**src/rtl/sound_arbiter_if.sv**
```systemverilog
// Signal bundle between game-logic event sources and the sound arbiter.
// req is a set of single-cycle event pulses sampled on every rising edge; there is no
// backpressure. All arbiter outputs are registered and valid in every cycle after reset.
interface sound_arbiter_if;
    logic [3:0] req;
    logic       mute;
    logic       soundEnable;
    logic [3:0] Tone;
    logic       busy;
    logic [1:0] active_src;
    logic [1:0] state_dbg;
    logic [3:0] pending_dbg;

    modport master (
        output req, mute,
        input  soundEnable, Tone, busy, active_src, state_dbg, pending_dbg
    );

    modport slave (
        input  req, mute,
        output soundEnable, Tone, busy, active_src, state_dbg, pending_dbg
    );
endinterface

```
**src/rtl/sound_arbiter.sv**
```systemverilog
// Fixed-priority, preemptive arbiter that shares one tone generator among four sound events
// and plays each source's short note pattern on registered soundEnable/Tone outputs.
module sound_arbiter #(
    parameter int unsigned NOTE_CYCLES = 5000000,
    parameter int unsigned GAP_CYCLES  = 500000
) (
    input logic           clk,
    input logic           resetN,
    sound_arbiter_if.slave bus
);
    typedef enum logic [1:0] {ST_IDLE = 2'd0, ST_PLAY = 2'd1, ST_GAP = 2'd2} state_t;

    localparam logic [31:0] NOTE_LAST = 32'(NOTE_CYCLES - 1);
    localparam logic [31:0] GAP_LAST  = 32'(GAP_CYCLES - 1);

    state_t      state_q, state_d;
    logic [3:0]  pending_q, pending_d;
    logic [1:0]  note_q, note_d;
    logic [31:0] cnt_q, cnt_d;
    logic [1:0]  src_q, src_d;
    logic        se_q, se_d;
    logic [3:0]  tone_q, tone_d;
    logic        busy_q, busy_d;
    logic [1:0]  req_hi;
    logic [1:0]  grant;
    logic        restart;

    function automatic logic [1:0] hi_bit(input logic [3:0] v);
        if (v[3])      return 2'd3;
        else if (v[2]) return 2'd2;
        else if (v[1]) return 2'd1;
        else           return 2'd0;
    endfunction

    function automatic logic [1:0] last_note(input logic [1:0] s);
        case (s)
            2'd0:    return 2'd0;
            2'd1:    return 2'd1;
            2'd2:    return 2'd1;
            default: return 2'd3;
        endcase
    endfunction

    function automatic logic [3:0] pat_tone(input logic [1:0] s, input logic [1:0] n);
        case ({s, n})
            4'b00_00: return 4'd9;
            4'b01_00: return 4'd6;
            4'b01_01: return 4'd4;
            4'b10_00: return 4'd3;
            4'b10_01: return 4'd1;
            4'b11_00: return 4'd7;
            4'b11_01: return 4'd5;
            4'b11_10: return 4'd3;
            default:  return 4'd0;
        endcase
    endfunction

    always_comb begin
        state_d   = state_q;
        pending_d = pending_q | bus.req;
        note_d    = note_q;
        cnt_d     = cnt_q;
        src_d     = src_q;
        req_hi    = hi_bit(bus.req);
        grant     = 2'd0;
        // A request at or above the active source's priority restarts playback; equal means retrigger.
        restart   = (bus.req != 4'd0) && (req_hi >= src_q);

        case (state_q)
            ST_IDLE: begin
                if ((pending_q | bus.req) != 4'd0) begin
                    grant            = hi_bit(pending_q | bus.req);
                    state_d          = ST_PLAY;
                    note_d           = 2'd0;
                    cnt_d            = 32'd0;
                    src_d            = grant;
                    pending_d[grant] = 1'b0;
                end
            end
            ST_PLAY, ST_GAP: begin
                pending_d[src_q] = 1'b0;
                if (restart) begin
                    state_d           = ST_PLAY;
                    note_d            = 2'd0;
                    cnt_d             = 32'd0;
                    src_d             = req_hi;
                    pending_d[req_hi] = 1'b0;
                end else if (state_q == ST_PLAY) begin
                    if (cnt_q == NOTE_LAST) begin
                        cnt_d = 32'd0;
                        if (note_q != last_note(src_q)) begin
                            state_d = ST_GAP;
                            note_d  = note_q + 2'd1;
                        end else if (pending_d != 4'd0) begin
                            // Hand straight to the next waiting source without an idle cycle.
                            grant            = hi_bit(pending_d);
                            state_d          = ST_PLAY;
                            note_d           = 2'd0;
                            src_d            = grant;
                            pending_d[grant] = 1'b0;
                        end else begin
                            state_d = ST_IDLE;
                            note_d  = 2'd0;
                            src_d   = 2'd0;
                        end
                    end else begin
                        cnt_d = cnt_q + 32'd1;
                    end
                end else begin
                    if (cnt_q == GAP_LAST) begin
                        state_d = ST_PLAY;
                        cnt_d   = 32'd0;
                    end else begin
                        cnt_d = cnt_q + 32'd1;
                    end
                end
            end
            default: begin
                state_d = ST_IDLE;
                note_d  = 2'd0;
                cnt_d   = 32'd0;
                src_d   = 2'd0;
            end
        endcase

        busy_d = (state_d != ST_IDLE);
        se_d   = (state_d == ST_PLAY) && !bus.mute;
        tone_d = (state_d == ST_PLAY) ? pat_tone(src_d, note_d) : 4'd0;
    end

    always_ff @(posedge clk or negedge resetN) begin
        if (!resetN) begin
            state_q   <= ST_IDLE;
            pending_q <= 4'd0;
            note_q    <= 2'd0;
            cnt_q     <= 32'd0;
            src_q     <= 2'd0;
            se_q      <= 1'b0;
            tone_q    <= 4'd0;
            busy_q    <= 1'b0;
        end else begin
            state_q   <= state_d;
            pending_q <= pending_d;
            note_q    <= note_d;
            cnt_q     <= cnt_d;
            src_q     <= src_d;
            se_q      <= se_d;
            tone_q    <= tone_d;
            busy_q    <= busy_d;
        end
    end

    assign bus.soundEnable = se_q;
    assign bus.Tone        = tone_q;
    assign bus.busy        = busy_q;
    assign bus.active_src  = src_q;
    assign bus.state_dbg   = state_q;
    assign bus.pending_dbg = pending_q;
endmodule

```
**src/flat_wrapper.sv**
```systemverilog
// flat-port wrapper written by rule: the top's interface ports become plain ports
module sound_arbiter_flat 
#(
    parameter int unsigned NOTE_CYCLES = 5000000,
    parameter int unsigned GAP_CYCLES  = 500000
)
  (clk, resetN, bus_req, bus_mute, bus_soundEnable, bus_Tone, bus_busy, bus_active_src, bus_state_dbg, bus_pending_dbg);
  sound_arbiter_if bus_i ();
  input logic clk;
  input logic resetN;
  input wire logic [$bits(bus_i.req)-1:0] bus_req;
  input wire logic [$bits(bus_i.mute)-1:0] bus_mute;
  output wire logic [$bits(bus_i.soundEnable)-1:0] bus_soundEnable;
  output wire logic [$bits(bus_i.Tone)-1:0] bus_Tone;
  output wire logic [$bits(bus_i.busy)-1:0] bus_busy;
  output wire logic [$bits(bus_i.active_src)-1:0] bus_active_src;
  output wire logic [$bits(bus_i.state_dbg)-1:0] bus_state_dbg;
  output wire logic [$bits(bus_i.pending_dbg)-1:0] bus_pending_dbg;
  assign bus_i.req = bus_req;
  assign bus_i.mute = bus_mute;
  assign bus_soundEnable = bus_i.soundEnable;
  assign bus_Tone = bus_i.Tone;
  assign bus_busy = bus_i.busy;
  assign bus_active_src = bus_i.active_src;
  assign bus_state_dbg = bus_i.state_dbg;
  assign bus_pending_dbg = bus_i.pending_dbg;
  sound_arbiter #(.NOTE_CYCLES(NOTE_CYCLES), .GAP_CYCLES(GAP_CYCLES)) u_core (.clk(clk), .resetN(resetN), .bus(bus_i));
endmodule
```
**config.mk**
```make
export PLATFORM = ihp-sg13g2
export DESIGN_NAME = sound_arbiter_flat
export DESIGN_NICKNAME = d
export VERILOG_FILES = /design/src/rtl/sound_arbiter_if.sv /design/src/rtl/sound_arbiter.sv /design/src/flat_wrapper.sv
export SDC_FILE = /design/constraint.sdc
export NUM_CORES = 1
export LEC_CHECK = 0
export ABC_AREA = 1
export BUFFER_PORTS_ARGS = -buffer_cell sg13g2_buf_4
export CORE_ASPECT_RATIO = 1.25
export CORE_UTILIZATION = 60
export DETAILED_ROUTE_END_ITERATION = 6
export GPL_TIMING_DRIVEN = 0
export PLACE_DENSITY = 0.82
export SLEW_MARGIN = 10
export SYNTH_ARGS = -nofsm -noshare
export SYNTH_HDL_FRONTEND = slang
export SYNTH_SLANG_ARGS = --single-unit
```
**constraint.sdc**
```tcl
create_clock -name clk -period 3.15 [get_ports clk]
set_clock_uncertainty 0.2 [all_clocks]
set_input_delay 0.1575 -clock clk [delete_from_list [all_inputs] [get_ports clk]]
set_output_delay 0.1575 -clock clk [all_outputs]
set_load 0.005 [all_outputs]
```
==> results of run 1 <==
layout by cell type, fill, tap and decap left out:
cell           netlist  routed
nand2_1             70      70
inv_1               60      60
dfrbpq_1            48      48
nor2_1              42      42
o21ai_1             37      37
buf_4                1      30
nand3_1             24      24
nor3_1              22      22
a21oi_1             18      18
buf_1                3      16
nand4_1             15      15
nor4_1               6       6
nor2b_1              5       5
nand2b_1             4       4
nor3_2               4       4
nand2_2              3       3
and2_1               3       3
a22oi_1              2       2
nor2b_2              2       2
or2_1                2       2
dlygate4sd3_1        0       2
inv_2                1       1
xnor2_1              1       1
a21o_1               1       1
nand3b_1             1       1
critical path, cell delays in order (launching register included):
cell and delay, ns:
dfrbpq_1 0.21, nand2_2 0.06, nor2b_2 0.06, nand3_1 0.22, nor3_2 0.19, nand4_1 0.23, nor3_2 0.21, nand4_1 0.29
nor3_2 0.18, nand3_1 0.23, nor3_2 0.16, nand3_1 0.10, nand2_1 0.05, nor2b_2 0.10
sequential cells by signal, summed over array words and instances (netlist names):
name / count
u_core.cnt_q: 32
u_core.bus.Tone: 4
u_core.bus.pending_dbg: 4
u_core.bus.active_src: 2
u_core.bus.state_dbg: 2
u_core.note_q: 2
u_core.bus.busy: 1
u_core.bus.soundEnable: 1
area by class of cell:
type / instances / share of cell area
Buffer: 4 / 0.00655
Timing Repair Buffer: 35 / 0.0753
Multi-Input combinational cell: 262 / 0.410
Clock buffer: 9 / 0.0236
Sequential cell: 48 / 0.425
Inverter: 61 / 0.0603
metal layers:
layer   GRT usage  wire [um]  vias up
Metal3      0.113       3590      111
Metal2      0.234       4970     1230
Metal4    0.00382        662        5
Metal5          0         48        -
Metal1          -          -     1367
logic make-up (layout without fill, tap and decap cells):
kind of cell,after synthesis,count (layout),share of synthesized area
DFF,48,48,0.471
AOI/OAI and AO/OA,58,58,0.107
buffers and inverters,65,109,0.0742
xor gates and xnor gates,1,1,0.00291
and+or+nand+nor,203,203,0.345
Yosys cell counts:
library cell	n	area, um^2
a21o_1	1	12.7
a21oi_1	18	163
a22oi_1	2	21.7
and2_1	3	27.2
buf_1	3	21.8
buf_4	1	14.5
dfrbpq_1	48	2350
inv_1	60	327
inv_2	1	7.26
nand2_1	70	508
nand2_2	3	32.7
nand2b_1	4	36.3
nand3_1	24	218
nand3b_1	1	12.7
nand4_1	15	163
nor2_1	42	305
nor2b_1	5	45.4
nor2b_2	2	25.4
nor3_1	22	200
nor3_2	4	65.3
nor4_1	6	65.3
o21ai_1	37	336
or2_1	2	18.1
xnor2_1	1	14.5
worst paths after layout:
check	startpoint	end	cells after the start
worst max-delay path	u_core.cnt_q[3]	u_core.cnt_q[31]	13
worst min-delay path	resetN	u_core.cnt_q[22]	2
worst max register to register	u_core.cnt_q[3]	u_core.cnt_q[31]	13
worst min register to register	u_core.cnt_q[20]	u_core.cnt_q[20]	1
max in group asynchronous	resetN	u_core.bus.busy	4
min in group clk	bus_req[0]	u_core.bus.pending_dbg[0]	4
repair_timing:
item,4_1_cts,5_1_grt
endpoints found under the hold margin,2,0
hold buffers,2,0
resized for setup,0,0
power by group through the flow:
stage	clock network [mW]	logic [mW]	registers, mW
detailed placement	0	0.147	0.883
global route	0.260	0.167	0.874
global placement	0	0.140	0.882
finish	0.232	0.149	0.872
CTS	0.240	0.149	0.872
floorplan	0	0.0780	0.880
==> results.md, run 1 <==
* Outcome: completed
* CP Max Fanout at 5
* Antenna diodes at 0
* DR vias at 2,713
* Min-delay worst type: in2async
* CTS tree: done
* CP Data Arrival Time at 2.52 ns
* Initial Util at 0.626
* Clock latency on the worst-skew pair at approximately 0.23 ns
* Inserted Clock Buffers at 9
* Largest net degree at the start of global routing at 9
* Die area at 0.0160 mm^2
* Combinational Power Share at 0.119
* Synthesized area per cell at 13.3 um^2
* Clk buf depth at 2
* Final core utilization at 0.695
* Register clock-pin slew on the reported worst setup and hold paths at ~0.050 ns
* Count of final hold-check violations at 0
* Iteration-0 DRC Markers at 251
* Vias per std cell at roughly 6.5
* DRC at 0
* Synth Warn # at 1
* Net total in the final layout at 428
* Setup WS post-layout at 0.545 ns
* Htree depth at 3
* Switching part of the total power at 0.183
* Overall die width at 117 um
* Core Footprint at 0.00797 mm^2
* Net switching power at 0.230 mW
* Synth unique cells at 24
* Finished Layout Cells at between 400 and 500
* Int Pwr at 1.02 mW
* Internal reg-to-reg setup slack at 0.54 ns
* Rel. slew slack at 0.878
* Routed Wire Length at 9.27 mm
* Cells after Synth at around 380
* Worst setup SP type: register
* GR Util All Layers at 0.0837
* Final Cycle Share at 0.827
* RSZ-0062 raised after global routing: false
* Sequential Power Share at 0.696
* Clk Tree Root Cell: buf_4
* Postcts setup bufs at 0
* First-pass DRT Iterations at 4
* Fmax at approximately 380 MHz
* Number of antenna violations at the first check in global routing at 0
* Synthesized net count at 382
* First-pass GRT wire length at 15.3 mm
* Req. time, crit path at 3.06 ns
* Clk sink count at 48
* Max-fanout violation count at 0
* Design Area, Final at between 0.005 and 0.006 mm^2
* Crit end category: register
* PnR Total Power at 1.25 mW
* Post-Place Cells at 408
* Smallest hold slack at between 0.04 and 0.05 ns
* Dpl cell area at roughly 0.0054 mm^2
* Cell area power density at 226 mW/mm^2
* Share of post-route cells with drive strength above 1 at 0.0955
* Clock power frac at 0.185
* Yosys reg bits at 48
* Tap cells at 0
* Detailed Place HPWL at 7.25 mm
* LEAKAGE at 177 nW
* VDD IR-drop max at 0.00222 V
* Endpoints failing setup at 0
* Max-cap viol count at 0
* Vias in the first global route at 2,487
* Filler cells at around 400
* Register area share after synthesis at 0.471
* Final ANT Viol Nets at 0
* Critical path class: reg2reg
* GP Congestion at 0.465
* IO Port Bufs at 20
* Sum Neg Setup Slack at 0 ns
* Layout Area Growth over Synthesis at 11.0%
* Post-DR wirelength/cell at 22.1 um
* Tightest Pin Transition at 0.306 ns
* Final min period at 2.61 ns
* Die H at roughly 140 um
* Post-Syn Area at 0.00499 mm^2
* Post-place setup slack at ~0.66 ns
* Overflow after GRT at 0
* FF+latch area at 0.00235 mm^2
* Row Count at 26
* Area taken by multi-input logic gates at about 0.0023 mm^2
* Ports at 21
* Pins over their slew limit at 0
Note: power is estimated with default switching activity, not from simulation.
==> run 2: changes to the inputs <==
Clock period 3.15 ns to 2.7 ns, I/O delays scaled along.
==> run 2 against run 1 <==
Against the previous run: via count increased by 0.44%; utilization increased by 0.20 points; largest cell class unchanged; cell count increased by 0.48%; die area unchanged; first-iteration DRC count increased by 0.80%; combinational power increased by 16%; critical path type unchanged; global-route usage unchanged; sequential share of layout area decreased by 0.12 points; cell area increased by 0.29%; clock-buffer cell count unchanged; non-clock buffer count increased by 2.
==> results.md, run 2 (synthesized netlist as in run 1, its figures left out) <==
* Die H at 137 um (unchanged)
* Antenna diodes at 0 (unchanged)
* Endpoints failing setup at 0 (unchanged)
* Fmax at 411 MHz (+6.9%)
* Sum Neg Setup Slack at 0 ns (unchanged)
* Die area at 0.0160 mm^2 (unchanged)
* Commonest non-fill, non-tap cell in the layout: nand2_1
* DR vias at 2,725 (+0.44%)
* IO Port Bufs at 20 (unchanged)
* Max reg flops at 32 (unchanged)
* Detailed Place HPWL at 7.25 mm (unchanged)
* Htree depth at 3 (unchanged)
* Crit end category: register
* Setup WS post-layout at 0.264 ns (-0.281 ns)
* Dpl cell area at 0.00538 mm^2 (unchanged)
* Post-DR wirelength/cell at 22.2 um (+0.24%)
* Overflow after GRT at 0 (unchanged)
* Ports at 21 (unchanged)
* CP Data Arrival Time at 2.35 ns (-0.17 ns)
* Tightest Pin Transition at 0.303 ns (-0.00341 ns)
* Layout Area Growth over Synthesis at 11.3%
* RSZ-0062 raised after global routing: false
* Filler cells at 395 (-0.25%)
* Final ANT Viol Nets at 0 (unchanged)
* Inserted Clock Buffers at 9 (unchanged)
* Tap cells at 0 (unchanged)
* Row Count at 26 (unchanged)
* Clk buf depth at 2 (unchanged)
* Clk sink count at 48 (unchanged)
* Max-fanout violation count at 0 (unchanged)
* Most frequent cells in the layout: nand2_1 (70), inv_1 (60), dfrbpq_1 (48)
* Outcome: completed
* Vias in the first global route at 2,487 (unchanged)
* Cell area power density at 263 mW/mm^2 (+16%)
* Net total in the final layout at 430 (+0.47%)
* Clock latency on the worst-skew pair at 0.24 ns (about the same)
* First-pass DRT Iterations at 4 (unchanged)
* Initial Util at 0.626 (unchanged)
* Share of post-route cells with drive strength above 1 at 0.0974 (+0.00192)
* DRC at 0 (unchanged)
* Register clock-pin slew on the reported worst setup and hold paths at 0.05 ns (about the same)
* Slowest Stage Delay on Critical Path at 0.22 ns (-0.07 ns)
* Final min period at 2.44 ns (-0.169 ns)
* Worst setup SP type: register
* GP Congestion at 0.465 (unchanged)
* GR Util All Layers at 0.0837 (unchanged)
* Number of antenna violations at the first check in global routing at 0 (unchanged)
* Req. time, crit path at 2.61 ns (-0.45 ns)
* Final Cycle Share at 0.902 (+0.0751)
* LEAKAGE at 176 nW (-0.30%)
* CP most frequent cell: nor3_2
* Post-place setup slack at 0.209 ns (-0.450 ns)
* Crit-path cells: nand2_2 -> nor2b_2 -> nand3_1 -> nor3_2 -> nand4_1 -> nor3_2 -> nand4_1 -> buf_2 -> nor3_2 -> nand3_1 -> nor3_2 -> nand3_1 -> nand2_1 -> nor2b_2
* Rel. slew slack at 0.879 (+0.00136)
* Core Footprint at 0.00797 mm^2 (unchanged)
* Count of final hold-check violations at 0 (unchanged)
* Iteration-0 DRC Markers at 253 (+0.80%)
* Overall die width at 117 um (unchanged)
* CTS tree: done
* VDD IR-drop max at 0.00257 V (+16%)
* Max-cap viol count at 0 (unchanged)
* Min-delay worst type: in2async
* Largest net degree at the start of global routing at 9 (unchanged)
* CP Max Fanout at 5 (unchanged)
* Critical path class: reg2reg
* First-pass GRT wire length at 15.3 mm (unchanged)
* Clk Tree Root Cell: buf_4
* Routed Wire Length at 9.34 mm (+0.72%)
* Vias per std cell at 6.47 (about the same)
* Reg with most FFs: u_core.cnt_q
* Pins over their slew limit at 0 (unchanged)
* CP max-delay cell: nand4_1
* Design Area, Final at 0.00556 mm^2 (+0.29%)
-- run 2: final cells by class --
| type | count | area, um^2 | area share |
|---|---|---|---|
| plain buffers | 4 | 36.3 | 0.00653 |
| multi-input cells | 262 | 2270 | 0.409 |
| clock buffers | 9 | 131 | 0.0235 |
| inverters | 61 | 334 | 0.0601 |
| repair buffers | 37 | 434 | 0.0781 |
| flip-flops and latches | 48 | 2350 | 0.423 |
-- run 2: routing by layer --
metal	wire length (um)	GRT usage	vias to the layer above
Metal5	0	0	-
Metal4	635	0.00382	0
Metal3	3670	0.113	115
Metal2	5040	0.234	1241
Metal1	-	-	1369
-- run 2: per-stage QoR --
| stage | power, mW | instances | util | hold WS [ns] |
|---|---|---|---|---|
| 2_1_floorplan | 1.12 | 375 | - | -0.0122 |
| 3_3_place_gp | 1.19 | 395 | 0.662 | 0.0589 |
| 3_5_place_dp | 1.20 | 408 | 0.674 | 0.0641 |
| 4_1_cts | 1.47 | 419 | 0.695 | 0.0197 |
| 5_1_grt | 1.52 | 421 | 0.697 | 0.0217 |
| 6_report | 1.46 | 421 | 0.697 | 0.0201 |
-- run 2: worst paths after layout --
| check | slack (ns) | depth (start not counted) | from | to |
|---|---|---|---|---|
| setup / recovery | 0.26 | 14 | u_core.cnt_q[3] | u_core.cnt_q[31] |
| hold / removal | 0.02 | 2 | resetN | u_core.cnt_q[22] |
| setup reg to reg | 0.26 | 14 | u_core.cnt_q[3] | u_core.cnt_q[31] |
| hold reg to reg | 0.12 | 1 | u_core.cnt_q[20] | u_core.cnt_q[20] |
| max in group asynchronous | 1.80 | 4 | resetN | u_core.bus.busy |
| min in group clk | 0.04 | 4 | bus_req[0] | u_core.bus.pending_dbg[0] |
-- run 2: timing repair --
| item | CTS | global route |
|---|---|---|
| setup buffers | 0 | 2 |
| hold buffers | 2 | 0 |
| setup endpoints to repair | 0 | 4 |
| hold endpoints to repair | 2 | 0 |
| gates resized for setup | 0 | 0 |
-- run 2: where the power goes --
part | internal, mW | switching [mW]
Combinational | 0.0699 | 0.103
Sequential | 1.00 | 0.0166
Clock | 0.122 | 0.149
Total | 1.19 | 0.269
-- run 2: critical path: cells and delay by family (launching register included) --
kind                   cells  cell delay [ns]
and+or+nand+nor           13             1.77
DFF                        1             0.21
buffers and inverters      1             0.13
